This design was run with a modified .lib file in place of the original IHP SG13G2 PDK's. Gate delays, capacitances and power were changed (see the excerpt below), so these are not the results of the original IHP SG13G2. The PDK's .lef, .gds and wire RC files are unchanged.

### src/rtl/traffic_ctrl.sv
// traffic_ctrl: fixed-time four-phase intersection sequencer with all-red
// clearances and a flashing night mode. The time base is any change of the
// clock block's seconds-units digit (one tick per simulated second).
// Optional pedestrian request (early NS cut-off and walk lamp) is built when
// the macro TRAFFIC_PED_REQ_EN is defined.
module traffic_ctrl #(
  parameter int T_GREEN  = 10,
  parameter int T_YELLOW = 3,
  parameter int T_ALLRED = 1,
  parameter int CNT_W    = 6
) (
  input  logic             clk,
  input  logic             rst,
  input  logic [3:0]       sec1,
  input  logic             daynight,
`ifdef TRAFFIC_PED_REQ_EN
  input  logic             ped_req,
  output logic             walk,
`endif
  output logic [2:0]       ns_lt,
  output logic [2:0]       ew_lt,
  output logic [CNT_W-1:0] remain,
  output logic [2:0]       phase,
  output logic             night_mode
);

  typedef enum logic [2:0] {
    S_NS_G  = 3'd0,
    S_NS_Y  = 3'd1,
    S_AR1   = 3'd2,
    S_EW_G  = 3'd3,
    S_EW_Y  = 3'd4,
    S_AR2   = 3'd5,
    S_NIGHT = 3'd6
  } state_t;

  localparam logic [CNT_W-1:0] TG = CNT_W'(T_GREEN);
  localparam logic [CNT_W-1:0] TY = CNT_W'(T_YELLOW);
  localparam logic [CNT_W-1:0] TA = CNT_W'(T_ALLRED);
  localparam logic [CNT_W-1:0] ONE = CNT_W'(1);
  localparam logic [CNT_W-1:0] CUT = CNT_W'(3);
  localparam logic [2:0] LT_R = 3'b100;
  localparam logic [2:0] LT_Y = 3'b010;
  localparam logic [2:0] LT_G = 3'b001;

  state_t           state_q, state_d;
  logic [CNT_W-1:0] remain_q, remain_d;
  logic             blink_q, blink_d;
  logic [2:0]       ns_q, ns_d, ew_q, ew_d;
  logic             night_q, night_d;
  logic [3:0]       sec1_q;
  logic             tick;
  logic             expire;

`ifdef TRAFFIC_PED_REQ_EN
  logic ped_pend_q, ped_pend_d;
  logic walk_q, walk_d;
  logic ped_now;
`endif

  assign tick   = (sec1 != sec1_q);
  assign expire = tick && (remain_q <= ONE);

  // Next-state, countdown, blink and lamp decode (lamps follow the next state).
  always_comb begin
    state_d  = state_q;
    remain_d = remain_q;
    blink_d  = blink_q;
    if (tick && remain_q > ONE && state_q != S_NIGHT) remain_d = remain_q - ONE;
    case (state_q)
      S_NS_G: if (expire) begin state_d = S_NS_Y; remain_d = TY; end
      S_NS_Y: if (expire) begin state_d = S_AR1;  remain_d = TA; end
      S_EW_G: if (expire) begin state_d = S_EW_Y; remain_d = TY; end
      S_EW_Y: if (expire) begin state_d = S_AR2;  remain_d = TA; end
      S_AR1, S_AR2: begin
        // Day/night is only honoured at the end of a clearance phase.
        if (expire) begin
          if (!daynight) begin
            state_d  = S_NIGHT;
            remain_d = '0;
            blink_d  = 1'b1;
          end else if (state_q == S_AR1) begin
            state_d  = S_EW_G;
            remain_d = TG;
          end else begin
            state_d  = S_NS_G;
            remain_d = TG;
          end
        end
      end
      S_NIGHT: begin
        if (tick) begin
          blink_d = ~blink_q;
          if (daynight) begin
            state_d  = S_AR2;
            remain_d = TA;
          end
        end
      end
      default: begin
        state_d  = S_AR2;
        remain_d = TA;
        blink_d  = 1'b1;
      end
    endcase

`ifdef TRAFFIC_PED_REQ_EN
    // A pending request shortens the NS green to at most three seconds.
    ped_now    = ped_pend_q | ped_req;
    ped_pend_d = ped_now;
    if (ped_now && state_q == S_NS_G && state_d == S_NS_G && remain_d > CUT)
      remain_d = CUT;
    if (state_d == S_EW_G && state_q != S_EW_G) ped_pend_d = 1'b0;
    walk_d = (state_d == S_EW_G);
`endif

    ns_d = LT_R;
    ew_d = LT_R;
    case (state_d)
      S_NS_G:  ns_d = LT_G;
      S_NS_Y:  ns_d = LT_Y;
      S_EW_G:  ew_d = LT_G;
      S_EW_Y:  ew_d = LT_Y;
      S_NIGHT: begin
        ns_d = {1'b0, blink_d, 1'b0};
        ew_d = {blink_d, 2'b00};
      end
      default: ;
    endcase
    night_d = (state_d == S_NIGHT);
  end

  // Sequencer registers and registered outputs.
  always_ff @(posedge clk) begin
    if (rst) begin
      sec1_q   <= 4'd0;
      state_q  <= S_AR2;
      remain_q <= TA;
      blink_q  <= 1'b1;
      ns_q     <= LT_R;
      ew_q     <= LT_R;
      night_q  <= 1'b0;
`ifdef TRAFFIC_PED_REQ_EN
      ped_pend_q <= 1'b0;
      walk_q     <= 1'b0;
`endif
    end else begin
      sec1_q   <= sec1;
      state_q  <= state_d;
      remain_q <= remain_d;
      blink_q  <= blink_d;
      ns_q     <= ns_d;
      ew_q     <= ew_d;
      night_q  <= night_d;
`ifdef TRAFFIC_PED_REQ_EN
      ped_pend_q <= ped_pend_d;
      walk_q     <= walk_d;
`endif
    end
  end

  assign ns_lt      = ns_q;
  assign ew_lt      = ew_q;
  assign remain     = remain_q;
  assign phase      = state_q;
  assign night_mode = night_q;
`ifdef TRAFFIC_PED_REQ_EN
  assign walk = walk_q;
`endif

endmodule

### config.mk
export PLATFORM = ihp-sg13g2
export DESIGN_NAME = traffic_ctrl
export DESIGN_NICKNAME = d
export VERILOG_FILES = /design/src/rtl/traffic_ctrl.sv
export SDC_FILE = /design/constraint.sdc
export NUM_CORES = 1
export LEC_CHECK = 0
export BUFFER_PORTS_ARGS = -buffer_cell sg13g2_buf_2
export CAP_MARGIN = 20
export CORE_AREA = 18 18 99 102
export DETAILED_ROUTE_END_ITERATION = 12
export DIE_AREA = 0 0 117 120
export LIB_FILES = /design/modified/sg13g2_stdcell_typ_1p20V_25C.lib
export PLACE_DENSITY_LB_ADDON = 0.2
export SYNTH_ARGS = -nofsm -noshare
export SYNTH_HDL_FRONTEND = slang
export SYNTH_SLANG_ARGS = --single-unit
### constraint.sdc
create_clock -name clk -period 1.05 [get_ports clk]
set_clock_uncertainty 0.05 [all_clocks]
set_input_delay 0.105 -clock clk [delete_from_list [all_inputs] [get_ports clk]]
set_output_delay 0.105 -clock clk [all_outputs]
set_load 0.1 [all_outputs]
### ihp-sg13g2_excerpts/config.mk
# From ihp-sg13g2/config.mk (excerpt)
# The design's config.mk overrides what is set with ?=.
export DONT_USE_CELLS += \
sg13g2_lgcp_1 \
sg13g2_sighold \
sg13g2_slgcp_1 \
sg13g2_dfrbp_2
export IO_PLACER_V ?= Metal2
export IO_PLACER_H ?= Metal3
export MIN_ROUTING_LAYER    ?= Metal2
export MAX_ROUTING_LAYER    ?= Metal5
### ihp-sg13g2_excerpts/tech.lef
# From ihp-sg13g2/lef/sg13g2_tech.lef (excerpt)
LAYER Metal2
  TYPE ROUTING ;
  DIRECTION VERTICAL ;
  PITCH 0.48 ;
  WIDTH 0.20 ;
END Metal2
LAYER Metal3
  TYPE ROUTING ;
  DIRECTION HORIZONTAL ;
  PITCH 0.42 ;
  WIDTH 0.20 ;
END Metal3
LAYER Metal4
  TYPE ROUTING ;
  DIRECTION VERTICAL ;
  PITCH 0.48 ;
  WIDTH 0.20 ;
END Metal4
LAYER Metal5
  TYPE ROUTING ;
  DIRECTION HORIZONTAL ;
  PITCH 0.42 ;
  WIDTH 0.20 ;
END Metal5
# From ihp-sg13g2/lef/sg13g2_stdcell.lef (excerpt)
SITE CoreSite
  CLASS CORE ;
  SIZE 0.48 BY 3.78 ;
END CoreSite
### ihp-sg13g2_excerpts/setRC.tcl
# From ihp-sg13g2/setRC.tcl (excerpt)
# kohm/um and pF/um, for estimates until the routed wires are extracted.
set_layer_rc -layer Metal2 -resistance 2.53519E-03 -capacitance 1.69121E-04
set_layer_rc -layer Metal3 -resistance 1.54329E-03 -capacitance 1.82832E-04
set_layer_rc -layer Metal4 -resistance 6.31424E-04 -capacitance 1.66454E-04
set_layer_rc -layer Metal5 -resistance 6.84051E-04 -capacitance 8.57431E-05
set_wire_rc -signal -resistance 2.07259E-03 -capacitance 1.73072E-04
set_wire_rc -clock -resistance 2.48603E-03 -capacitance 1.44812E-04
### ihp-sg13g2_excerpts/modified/cells.lib
/* modified .lib: these are not the original PDK's values */
/* An excerpt, not the whole library; the values are the modified ones that the flow read. Cells:
   for some kinds of gate, the type with the most instances after synthesis. Some cells of the worst
   setup path after synthesis are included. Delay tables are given for some arcs of that path, cut
   to the rows and columns near its slews and loads. Where several tables fit an arc's edges, the
   slowest sets its delay; tables that set no delay on this path are left out. Further tables are
   examples, with their first few index points only. Everything else is left out. */
/* /design/modified/sg13g2_stdcell_typ_1p20V_25C.lib (modified) */
library (sg13g2_stdcell_typ_1p20V_25C) {
  delay_model : table_lookup;
  capacitive_load_unit (1,pf);
  leakage_power_unit : "1pW";
  time_unit : "1ns";
  voltage_unit : "1V";
  nom_voltage : 1.2;
  power_lut_template (POWER_7x7ds1) {
    variable_1 : input_transition_time;
    variable_2 : total_output_net_capacitance;
  }
  lu_table_template (TIMING_DELAY_7x7ds1) {
    variable_1 : input_net_transition;
    variable_2 : total_output_net_capacitance;
  }
  power_lut_template (passive_POWER_7x1ds1) {
    variable_1 : input_transition_time;
  }
  cell (sg13g2_a21o_1) {
    area : 12.7008;
    pin (X) {
      direction : "output";
      function : "((A1*A2)+B1)";
      timing () {
        related_pin : "A1";
        timing_sense : positive_unate;
        timing_type : combinational;
        when : "!B1";
        cell_fall (TIMING_DELAY_7x7ds1) {
          index_1 ("0.0186, 0.0966");
          index_2 ("0.001, 0.0234");
          values ( \
            "0.0579797, 0.0980721", \
            "0.0768058, 0.117325" \
          );
        }
      }
    }
    pin (A1) {
      direction : "input";
      capacitance : 0.00342415;
    }
    pin (A2) {
      direction : "input";
      capacitance : 0.00353725;
    }
    pin (B1) {
      direction : "input";
      capacitance : 0.00331585;
    }
  }
  cell (sg13g2_a21oi_1) {
    area : 9.072;
    cell_leakage_power : 76.6996;
    pin (Y) {
      direction : "output";
      function : "!((A1*A2)+B1)";
    }
    pin (A1) {
      direction : "input";
      capacitance : 0.00379754;
    }
    pin (A2) {
      direction : "input";
      capacitance : 0.00384236;
    }
    pin (B1) {
      direction : "input";
      capacitance : 0.00362665;
    }
  }
  cell (sg13g2_and2_1) {
    area : 9.072;
    cell_leakage_power : 111.464;
    pin (X) {
      direction : "output";
      function : "(A*B)";
      timing () {
        related_pin : "A";
        timing_sense : positive_unate;
        timing_type : combinational;
        cell_rise (TIMING_DELAY_7x7ds1) {
          index_1 ("0.0186, 0.0966, 0.174");
          index_2 ("0.001, 0.0234");
          values ( \
            "0.0358006, 0.0729443", \
            "0.0531831, 0.0908523", \
            "0.0645899, 0.102705" \
          );
        }
      }
    }
    pin (A) {
      direction : "input";
      capacitance : 0.00358501;
    }
    pin (B) {
      direction : "input";
      capacitance : 0.00357593;
    }
  }
  cell (sg13g2_buf_1) {
    area : 7.2576;
    cell_leakage_power : 94.8726;
    pin (X) {
      direction : "output";
      function : "A";
      timing () {
        related_pin : "A";
        timing_sense : positive_unate;
        timing_type : combinational;
        cell_rise (TIMING_DELAY_7x7ds1) {
          index_1 ("0.0186, 0.0966");
          index_2 ("0.001, 0.0234");
          values ( \
            "0.0278325, 0.0645764", \
            "0.0464656, 0.0835677" \
          );
        }
      }
    }
    pin (A) {
      direction : "input";
      capacitance : 0.00217285;
    }
  }
  cell (sg13g2_dfrbpq_1) {
    area : 48.9888;
    cell_leakage_power : 627.935;
    pin (Q) {
      direction : "output";
      function : "IQ";
      timing () {
        related_pin : "CLK";
        timing_sense : non_unate;
        timing_type : rising_edge;
        cell_rise (TIMING_DELAY_7x7ds1) {
          index_1 ("0.0186, 0.0966");
          index_2 ("0.0648, 0.108, 0.18");
          values ( \
            "0.245822, 0.333087, 0.478487", \
            "0.273492, 0.360815, 0.506307" \
          );
        }
      }
    }
    pin (CLK) {
      direction : "input";
      capacitance : 0.00326822;
      internal_power () {
        rise_power (passive_POWER_7x1ds1) {
          index_1 ("0.0186, 0.0966");
          values ( \
            "0.0204366, 0.0197219" \
          );
        }
      }
    }
    pin (D) {
      direction : "input";
      capacitance : 0.00167515;
    }
    pin (RESET_B) {
      direction : "input";
      capacitance : 0.00600226;
    }
    ff (IQ,IQN) {
      clear : "RESET_B'";
      clocked_on : "CLK";
      next_state : "D";
    }
  }
  cell (sg13g2_inv_1) {
    area : 5.4432;
    cell_leakage_power : 41.5821;
    pin (Y) {
      direction : "output";
      function : "!(A)";
      timing () {
        related_pin : "A";
        timing_sense : negative_unate;
        timing_type : combinational;
        cell_rise (TIMING_DELAY_7x7ds1) {
          index_1 ("0.0186, 0.0966, 0.174");
          index_2 ("0.001, 0.0234, 0.039");
          values ( \
            "0.0121332, 0.0500892, 0.0756008", \
            "0.0235017, 0.0751536, 0.101682", \
            "0.029181, 0.0950077, 0.12463" \
          );
        }
      }
    }
    pin (A) {
      direction : "input";
      capacitance : 0.00346961;
    }
  }
  cell (sg13g2_mux2_1) {
    area : 18.144;
    cell_leakage_power : 339.948;
    pin (X) {
      direction : "output";
      function : "(!S*A0)+(S*A1)";
      timing () {
        related_pin : "A0";
        timing_sense : positive_unate;
        timing_type : combinational;
        cell_rise (TIMING_DELAY_7x7ds1) {
          index_1 ("0.0186, 0.0966");
          index_2 ("0.001, 0.0234, 0.039");
          values ( \
            "0.0692086, 0.131073, 0.169959", \
            "0.100319, 0.162475, 0.201445" \
          );
        }
      }
    }
    pin (A0) {
      direction : "input";
      capacitance : 0.00291958;
    }
    pin (A1) {
      direction : "input";
      capacitance : 0.00302884;
    }
    pin (S) {
      direction : "input";
      capacitance : 0.00530283;
    }
  }
  cell (sg13g2_nand2_1) {
    area : 7.2576;
    cell_leakage_power : 64.9965;
    pin (Y) {
      direction : "output";
      function : "!(A*B)";
      internal_power () {
        related_pin : "B";
        rise_power (POWER_7x7ds1) {
          index_1 ("0.0186, 0.0966");
          index_2 ("0.001, 0.0234");
          values ( \
            "0.00187979, 0.00202197", \
            "0.00173278, 0.00189078" \
          );
        }
      }
    }
    pin (A) {
      direction : "input";
      capacitance : 0.00409802;
    }
    pin (B) {
      direction : "input";
      capacitance : 0.00422893;
    }
  }
  cell (sg13g2_nand4_1) {
    area : 10.8864;
    pin (Y) {
      direction : "output";
      function : "!(A*B*C*D)";
      timing () {
        related_pin : "C";
        timing_sense : negative_unate;
        timing_type : combinational;
        cell_fall (TIMING_DELAY_7x7ds1) {
          index_1 ("0.0186, 0.0966, 0.174");
          index_2 ("0.001, 0.0234");
          values ( \
            "0.0728545, 0.236545", \
            "0.0964528, 0.264134", \
            "0.112942, 0.288116" \
          );
        }
      }
    }
    pin (A) {
      direction : "input";
      capacitance : 0.00407686;
    }
    pin (B) {
      direction : "input";
      capacitance : 0.00427468;
    }
    pin (C) {
      direction : "input";
      capacitance : 0.00430128;
    }
    pin (D) {
      direction : "input";
      capacitance : 0.00425906;
    }
  }
  cell (sg13g2_nor2_1) {
    area : 7.2576;
    cell_leakage_power : 57.2172;
    pin (Y) {
      direction : "output";
      function : "!(A+B)";
      timing () {
        related_pin : "A";
        timing_sense : negative_unate;
        timing_type : combinational;
        cell_rise (TIMING_DELAY_7x7ds1) {
          index_1 ("0.0186, 0.0966, 0.174");
          index_2 ("0.001, 0.0234, 0.039");
          values ( \
            "0.029783, 0.122771, 0.186514", \
            "0.0465835, 0.144868, 0.208826", \
            "0.0557123, 0.164149, 0.228922" \
          );
        }
      }
      internal_power () {
        related_pin : "B";
        rise_power (POWER_7x7ds1) {
          index_1 ("0.0186, 0.0966");
          index_2 ("0.001, 0.0234, 0.039");
          values ( \
            "0.00291996, 0.00346611, 0.00346939", \
            "0.00281092, 0.003135, 0.00318143" \
          );
        }
      }
    }
    pin (A) {
      direction : "input";
      capacitance : 0.00328393;
    }
    pin (B) {
      direction : "input";
      capacitance : 0.00315258;
    }
  }
  cell (sg13g2_o21ai_1) {
    area : 9.072;
    cell_leakage_power : 144.37;
    pin (Y) {
      direction : "output";
      function : "!((A1+A2)*B1)";
      timing () {
        related_pin : "A1";
        timing_sense : negative_unate;
        timing_type : combinational;
        cell_rise (TIMING_DELAY_7x7ds1) {
          index_1 ("0.0186, 0.0966, 0.174");
          index_2 ("0.001, 0.0234, 0.039");
          values ( \
            "0.0421101, 0.140885, 0.20852", \
            "0.0600694, 0.1613, 0.229113", \
            "0.0717469, 0.178772, 0.246833" \
          );
        }
      }
    }
    pin (A1) {
      direction : "input";
      capacitance : 0.00421444;
    }
    pin (A2) {
      direction : "input";
      capacitance : 0.00417575;
    }
    pin (B1) {
      direction : "input";
      capacitance : 0.00401204;
    }
  }
  cell (sg13g2_or2_1) {
    area : 9.072;
    cell_leakage_power : 105.703;
    pin (X) {
      direction : "output";
      function : "(A+B)";
      timing () {
        related_pin : "B";
        timing_sense : positive_unate;
        timing_type : combinational;
        cell_fall (TIMING_DELAY_7x7ds1) {
          index_1 ("0.0966, 0.174");
          index_2 ("0.001, 0.0234, 0.039");
          values ( \
            "0.110898, 0.172604, 0.206614", \
            "0.132206, 0.195336, 0.229565" \
          );
        }
      }
    }
    pin (A) {
      direction : "input";
      capacitance : 0.00340687;
    }
    pin (B) {
      direction : "input";
      capacitance : 0.00317003;
    }
  }
  cell (sg13g2_or4_2) {
    area : 16.3296;
    pin (X) {
      direction : "output";
      function : "(A+B+C+D)";
      timing () {
        related_pin : "A";
        timing_sense : positive_unate;
        timing_type : combinational;
        cell_rise (TIMING_DELAY_7x7ds1) {
          index_1 ("0.3294, 0.6408");
          index_2 ("0.001, 0.0468, 0.078");
          values ( \
            "0.193082, 0.270349, 0.311627", \
            "0.261071, 0.345545, 0.386499" \
          );
        }
      }
    }
    pin (A) {
      direction : "input";
      capacitance : 0.00354373;
    }
    pin (B) {
      direction : "input";
      capacitance : 0.00344328;
    }
    pin (C) {
      direction : "input";
      capacitance : 0.00339963;
    }
    pin (D) {
      direction : "input";
      capacitance : 0.00328172;
    }
  }
  cell (sg13g2_tiehi) {
    area : 7.2576;
    cell_leakage_power : 41.2269;
    pin (L_HI) {
      direction : "output";
      function : "1";
    }
  }
  cell (sg13g2_xnor2_1) {
    area : 14.5152;
    cell_leakage_power : 200.61;
    pin (Y) {
      direction : "output";
      function : "!(A^B)";
      timing () {
        related_pin : "A";
        timing_sense : non_unate;
        timing_type : combinational;
        cell_rise (TIMING_DELAY_7x7ds1) {
          index_1 ("0.0186, 0.0966, 0.174");
          index_2 ("0.001, 0.0234, 0.039");
          values ( \
            "0.0359014, 0.123034, 0.182389", \
            "0.0540789, 0.144265, 0.20386", \
            "0.0653712, 0.162602, 0.222712" \
          );
        }
      }
    }
    pin (A) {
      direction : "input";
      capacitance : 0.00624019;
    }
    pin (B) {
      direction : "input";
      capacitance : 0.00564802;
    }
  }
}
The following results are with the modified .lib, not the original.
### After elaboration in Yosys (flattened, before gate mapping)

Cells that the tools add are included.

* add/subtract/negate cells: 1
* order comparisons: 2
* equality and inequality tests: 12
* multiplexer cells: 24
* bitwise gates (word level): 1
* reductions and logical operators: 9

Operator list (count)
* $mux 6: 6
* $mux 3: 8
* $pmux 6 s4: 1
* $pmux 3 s3: 2
* $pmux 3 s6: 1
* $eq 3x3->1 const B: 5
* $eq 3x2->1 const B: 3
* $eq 3x1->1 const B: 2
* $gt 6x1->1 const B: 1
* $le 6x1->1 const B: 1
* $logic_not 3->1: 2
* $reduce_or 2->1: 3
* $sub 6x1->6 const B: 1
* $mux 4: 1
* $ne 4x4->1: 1
* $reduce_or 4->1: 1
* $logic_and 1x1->1: 3
* $mux 1: 3
* $ne 3x3->1 const B: 1
* $pmux 1 s3: 1
* $mux 2: 1
* $not 1->1: 1

* bits in registers: 21
* bits of input ports: 7
* output and inout port bits: 16
* logic and storage cells: 56

### Depth between registers and ports, before layout

* depth after elaboration: 7
* mapped depth: 8

### Worst setup path after synthesis

No wires, ideal clock.

* path type: register to register
* start point: register remain_q[1] (netlist: remain[1])
* end point: register remain_q[3] (netlist: remain[3])
* library setup time: 0.093 ns
* data arrival time: 1.159 ns
* slack: -0.252 ns
* cell stages (with the launch flop): 7
* clock period less this slack: 1.302 ns
* cell sequence: dfrbpq_1 -> or4_2 -> nand2b_2 -> nand4_1 -> or2_1 -> a21o_1 -> a221oi_1

* word-level cells in the longest chain between the ends: 7

Ends and longest elaborated chain
* start: declaration: RTL line 47 `logic [CNT_W-1:0] remain_q, remain_d;`
* start signal: assignment: RTL line 150 `remain_q <= remain_d;`
* $gt 6x1->1: RTL line 69 `if (tick && remain_q > ONE && state_q != S_NIGHT) remain_d = remain_q - ONE;`
* $logic_and 1x1->1 (2 in a row): RTL line 69
* $mux 6: RTL line 69
* $mux 6: RTL line 94 `if (daynight) begin`
* $mux 6: RTL line 92 `if (tick) begin`
* $pmux 6 s4 *: RTL line 70 `case (state_q)`

Mark *: on every way between the ends. The rest lies on a longest branch, timed or not.
A chain may end at the register's enable or synchronous reset.

### Worst setup path after layout

* start point: register remain_q[3] (netlist: remain[3])
* end point: register ns_q[2] (netlist: ns_lt[2])

* word-level cells in the longest chain between the ends: 6

Ends and longest elaborated chain
* $le 6x1->1 *: RTL line 62 `assign expire = tick && (remain_q <= ONE);`
* $logic_and 1x1->1 *: RTL line 62
* $mux 3, on equally long branches
* $pmux 3 s6 *: RTL line 70
* $eq 3x3->1, or another cell as far along: RTL line 119 `case (state_d)`
* $pmux 3 s3 *: RTL line 119
* end signal: assignment: RTL line 152 `ns_q <= ns_d;`
* end: declaration: RTL line 49 `logic [2:0] ns_q, ns_d, ew_q, ew_d;`

Marks and branches as above.

### Cells and area after synthesis, for the excerpt's cell types

Cells by type
* dfrbpq_1: count 21, area 1028.8 µm²
* nor2_1: count 18, area 130.6 µm²
* nand2_1: count 15, area 108.9 µm²
* o21ai_1: count 12, area 108.9 µm²
* a21oi_1: count 11, area 99.8 µm²
* or2_1: count 6, area 54.4 µm²
* buf_1: count 6, area 43.5 µm²
* inv_1: count 6, area 32.7 µm²
* xnor2_1: count 5, area 72.6 µm²
* a21o_1: count 4, area 50.8 µm²
* nand4_1: count 4, area 43.5 µm²
* and2_1: count 3, area 27.2 µm²
* mux2_1: count 2, area 36.3 µm²
* or4_2: count 1, area 16.3 µm²
* tiehi: count 1, area 7.3 µm²
* types not in the excerpt (15): count 41, area 506.1 µm²
* all cells: count 156, area 2367.7 µm²

### Slew, load and delay along the worst setup path after synthesis

No wires, ideal clock.

* path type: register to register
* launch clock arrival: 0.0000 ns

Arcs
* dfrbpq_1: timing arc CLK->Q, edge in and out rise->rise, input transition 0.0000 ns, fanout 5, output load 0.1143 pF, cell delay 0.3393 ns
* or4_2: timing arc A->X, edge in and out rise->rise, input transition 0.3415 ns, fanout 7, output load 0.0225 pF, cell delay 0.2321 ns
* nand2b_2: timing arc A_N->Y, edge in and out rise->rise, input transition 0.0649 ns, fanout 8, output load 0.0308 pF, cell delay 0.1251 ns
* nand4_1: timing arc C->Y, edge in and out rise->fall, input transition 0.0734 ns, fanout 3, output load 0.0110 pF, cell delay 0.1637 ns
* or2_1: timing arc B->X, edge in and out fall->fall, input transition 0.1451 ns, fanout 3, output load 0.0121 pF, cell delay 0.1553 ns
* a21o_1: timing arc A1->X, edge in and out fall->fall, input transition 0.0548 ns, fanout 1, output load 0.0037 pF, cell delay 0.0716 ns
* a221oi_1: timing arc B2->Y, edge in and out fall->rise, input transition 0.0189 ns, fanout 1, output load 0.0017 pF, cell delay 0.0714 ns

* data arrival time: 1.1585 ns
* data required time: 0.9067 ns
* slack: -0.2518 ns

The following results are with the modified .lib, not the original.
==> flow_summary.rst <==
.. list-table::
   :header-rows: 1

   * - Metric
     - Value
   * - Synth warn
     - 1
   * - Max Cap Violations
     - 0
   * - Fraction of the yosys area taken by sequential cells
     - 0.435
   * - Mean routed wirelength per cell
     - 21.0 µm
   * - Total of hold buffers inserted after clock tree synthesis
     - 0
   * - Worst Max-Slew Pin Slew
     - 0.141 ns
   * - Fmax
     - 0.991 GHz
   * - Largest net degree at the start of global routing
     - 9
   * - Layout net count
     - 225
   * - Fraction of final layout cells with drive strength greater than 1
     - 0.201
   * - Areal power density over the cells
     - 2040 nW/µm²
   * - Count of nets left with antenna violations after detail routing
     - 0
   * - Largest driver fanout on the critical path
     - 5
   * - Placed cell areas
     - 2730 µm²
   * - DRC violation total after the first TritonRoute iteration
     - 106
   * - Outcome
     - complete, no violations
   * - Fillers
     - 408
   * - Slack of the worst reg-to-reg path
     - 0.04 ns
   * - Most area-hungry cell type in the Yosys netlist
     - sg13g2_dfrbpq_1
   * - Horizontal die dimension
     - 117 µm
   * - Via count of the first global-routing pass
     - 1,248
   * - Cells on Worst Hold Path
     - 2
   * - Critical Path RT
     - 1.01 ns
   * - Cell count after synthesis
     - 156
   * - Tcrit/Tclk final
     - 0.961
   * - Post-synthesis instance area
     - 2370 µm²
   * - Largest voltage drop on the vdd net
     - 21.4 mV
   * - R2r endpoint
     - ns_lt[2]
   * - Via Count
     - 1,213
   * - Worst r2r path cells
     - 7
   * - Y dimension of the die
     - 120 µm
   * - Static leakage
     - 171 nW
   * - Register bit count reported by yosys
     - 21
   * - Share of the synthesized area in the top cell type
     - 0.435
   * - Crit path DAT
     - 0.97 ns
   * - Combined global-route utilization of all metal layers
     - 0.0476
   * - Global-route wire length before repair
     - 7600 µm
   * - Worst Hold Path EP
     - remain[3]
   * - Level count of the clock H-tree
     - 2
   * - Number of pins with negative max-slew slack in the final report
     - 0
   * - Setup Viol. Count Final
     - 0
   * - FF-to-FF Start
     - remain[3]
   * - Sinks on Clock Net
     - 21
   * - Average via count per standard cell
     - 5.54
   * - Clock network latency to the later pin of the worst-skew pair
     - 0.10 ns
   * - Number of hold-slack violations in the final timing report
     - 0
   * - TritonCTS buffer count
     - 5
   * - RePlAce Congestion
     - 0.481
   * - Top area cells in the synthesized netlist
     - sg13g2_dfrbpq_1 (43%), sg13g2_nor2_1 (5.5%), sg13g2_nand2_1 (4.6%)
   * - Global route overflow
     - 0
   * - First-pass iteration count of the detailed router
     - 4
   * - Total wire length after detailed routing
     - 4610 µm
   * - Number of rows in the core area
     - 21
   * - Count of cell types in the netlist
     - 30
   * - Clock input transition at the sequential cells of the worst setup and hold paths
     - 0.03 ns
   * - Number of standard cells in the final layout excluding fillers
     - 219
   * - Summed area of non-filler cells in the final layout
     - 2900 µm²
   * - Die footprint
     - 14,000 µm²
   * - Drc violations
     - 0
   * - Pre-CTS setup slack
     - 0.0168 ns
   * - Worst setup path category
     - flop to flop
   * - Flip-flop and latch area
     - 1040 µm²
   * - Fin worst setup slack
     - 0.0412 ns
   * - Total design power
     - 5.90 mW
   * - Buffer depth of the longest clock path
     - 2
   * - Starting density of the core
     - 0.370
   * - Antenna fix cells
     - 0
   * - # IOs
     - 23
   * - Antenna violations before repair
     - 0
   * - Relative slew slack
     - 0.944
   * - Class of the most critical hold timing path
     - primary input to flop
   * - Setup repair after global routing missed its margin
     - yes
   * - Hold path startpoint
     - rst
   * - Number of buffer cells added on primary ports
     - 22
   * - P&R area growth vs syn
     - 22.3%
   * - Worst-case hold slack
     - 0.0528 ns
   * - Master cell of the clock root buffer
     - sg13g2_buf_4
   * - Number of cells after detailed placement
     - 208
   * - Final critical delay including setup and external delays
     - 1.01 ns
   * - TritonCTS clock tree
     - done
   * - Syn_area_per_cell
     - 15.2 µm²
   * - Multi-input combinational cell area
     - 1200 µm²
   * - Launching element type of the critical path
     - flop
   * - Number of well-tap cells placed
     - 0
   * - Max-fanout violation count
     - 0
   * - Core ar.
     - 6400 µm²
   * - HPWL after detailed placement
     - 3660 µm
   * - Crit. End Element
     - flop
==> worst max-delay path: stages (launching register included) <==
cell	delay [ns]
sg13g2_dfrbpq_2	0.13
sg13g2_or4_2	0.25
sg13g2_buf_1	0.08
sg13g2_nor4_1	0.10
sg13g2_mux2_1	0.12
sg13g2_nor2_1	0.05
sg13g2_nor3_1	0.10
sg13g2_a21oi_1	0.04
==> registers in the layout, summed over array words and instances, names as in the netlist <==
register,flops
remain,6
sec1_q,4
ew_lt,3
ns_lt,3
phase,3
blink_q,1
night_mode,1
==> metrics by stage <==
step / TNS (ns) / util
3_5_place_dp: 0 / 0.427
4_1_cts: 0 / 0.440
6_report: 0 / 0.452
2_1_floorplan: -0.450 / -
5_1_grt: -0.0215 / 0.452
3_3_place_gp: 0 / 0.427
==> synth_stat cells, drive strengths merged <==
master   n
nand3    5
dfrbpq  21
xor2     1
nand2   15
nand4    4
buf     10
xnor2    5
o21ai   12
a21o     4
or4      2
a221oi   4
and4     2
a21oi   11
or2      7
and2     3
nor4     6
nand2b   2
nor2b    5
nor2    18
inv      7
tiehi    1
mux2     3
nor3     5
a22oi    3
==> layer usage <==
metal   global-route usage  share of wire  routed length (µm)  vias up
Metal1                   -              -                   -      662
Metal2               0.124           0.54                2470      514
Metal3              0.0739           0.42                1960       37
Metal4                   0          0.040                 183        0
Metal5                   0              0                   0        -
==> timing repair <==
| item | CTS | global route |
|---|---|---|
| setup endpoints to repair | 0 | 5 |
| resized for setup | 0 | 7 |
| setup buffers | 0 | 3 |
==> power by group <==
part,internal (mW),switching (mW)
registers,2.59,0.0889
clock network,0.284,0.210
logic,1.01,1.72
total,3.88,2.02
==> cell type report <==
cell class | count | area share
clock buffers | 5 | 0.0251
clock inverters | 3 | 0.00564
inverters | 7 | 0.0138
multi-input cells | 117 | 0.415
flip-flops and latches | 21 | 0.358
tie cells | 21 | 0.0526
repair buffers | 45 | 0.130
==> worst max path at each step <==
stage / slack [ns] / cells after the start / from / end
2_1_floorplan: -0.13 / 6 / remain[3] / ew_lt[2]
3_3_place_gp: 0.02 / 6 / remain[2] / ew_lt[2]
3_5_place_dp: 0.02 / 6 / remain[2] / ew_lt[2]
4_1_cts: 0.004 / 6 / remain[2] / ew_lt[2]
5_1_grt: -0.01 / 7 / sec1_q[2] / ew_lt[2]
6_report: 0.04 / 7 / remain[3] / ns_lt[2]
==> cells in the final DEF, fill, tap and decap left out <==
cell type and n:
sg13g2_nand2b_2 1, sg13g2_nor2_1 18, sg13g2_buf_1 21, sg13g2_mux2_1 2, sg13g2_a21o_1 4, sg13g2_dfrbpq_2 5, sg13g2_nand2b_1 1, sg13g2_nor3_1 5
sg13g2_mux2_2 1, sg13g2_nand3_1 5, sg13g2_buf_4 6, sg13g2_inv_2 1, sg13g2_or2_2 1, sg13g2_nand2_2 1, sg13g2_and4_1 2, sg13g2_a221oi_1 4
sg13g2_o21ai_1 12, sg13g2_or2_1 6, sg13g2_a21oi_1 11, sg13g2_nand4_1 4, sg13g2_nor4_2 4, sg13g2_nand2_1 14, sg13g2_and2_1 3, sg13g2_dfrbpq_1 16
sg13g2_or4_2 1, sg13g2_or4_1 1, sg13g2_xor2_1 1, sg13g2_nor2b_1 5, sg13g2_buf_2 23, sg13g2_a22oi_1 3, sg13g2_tiehi 21, sg13g2_inv_1 9
sg13g2_xnor2_1 5, sg13g2_nor4_1 2
==> logic make-up (layout without fill, tap and decap cells) <==
family	count (synthesis)	in the layout	synth area share
compound gates	34	34	0.148
xor+xnor	6	6	0.0368
buf+inv	17	60	0.0751
flops	21	21	0.435
mux	3	3	0.0238
other cells	1	21	0.00307
simple gates	74	74	0.279
Power figures use the tool's default switching activity.
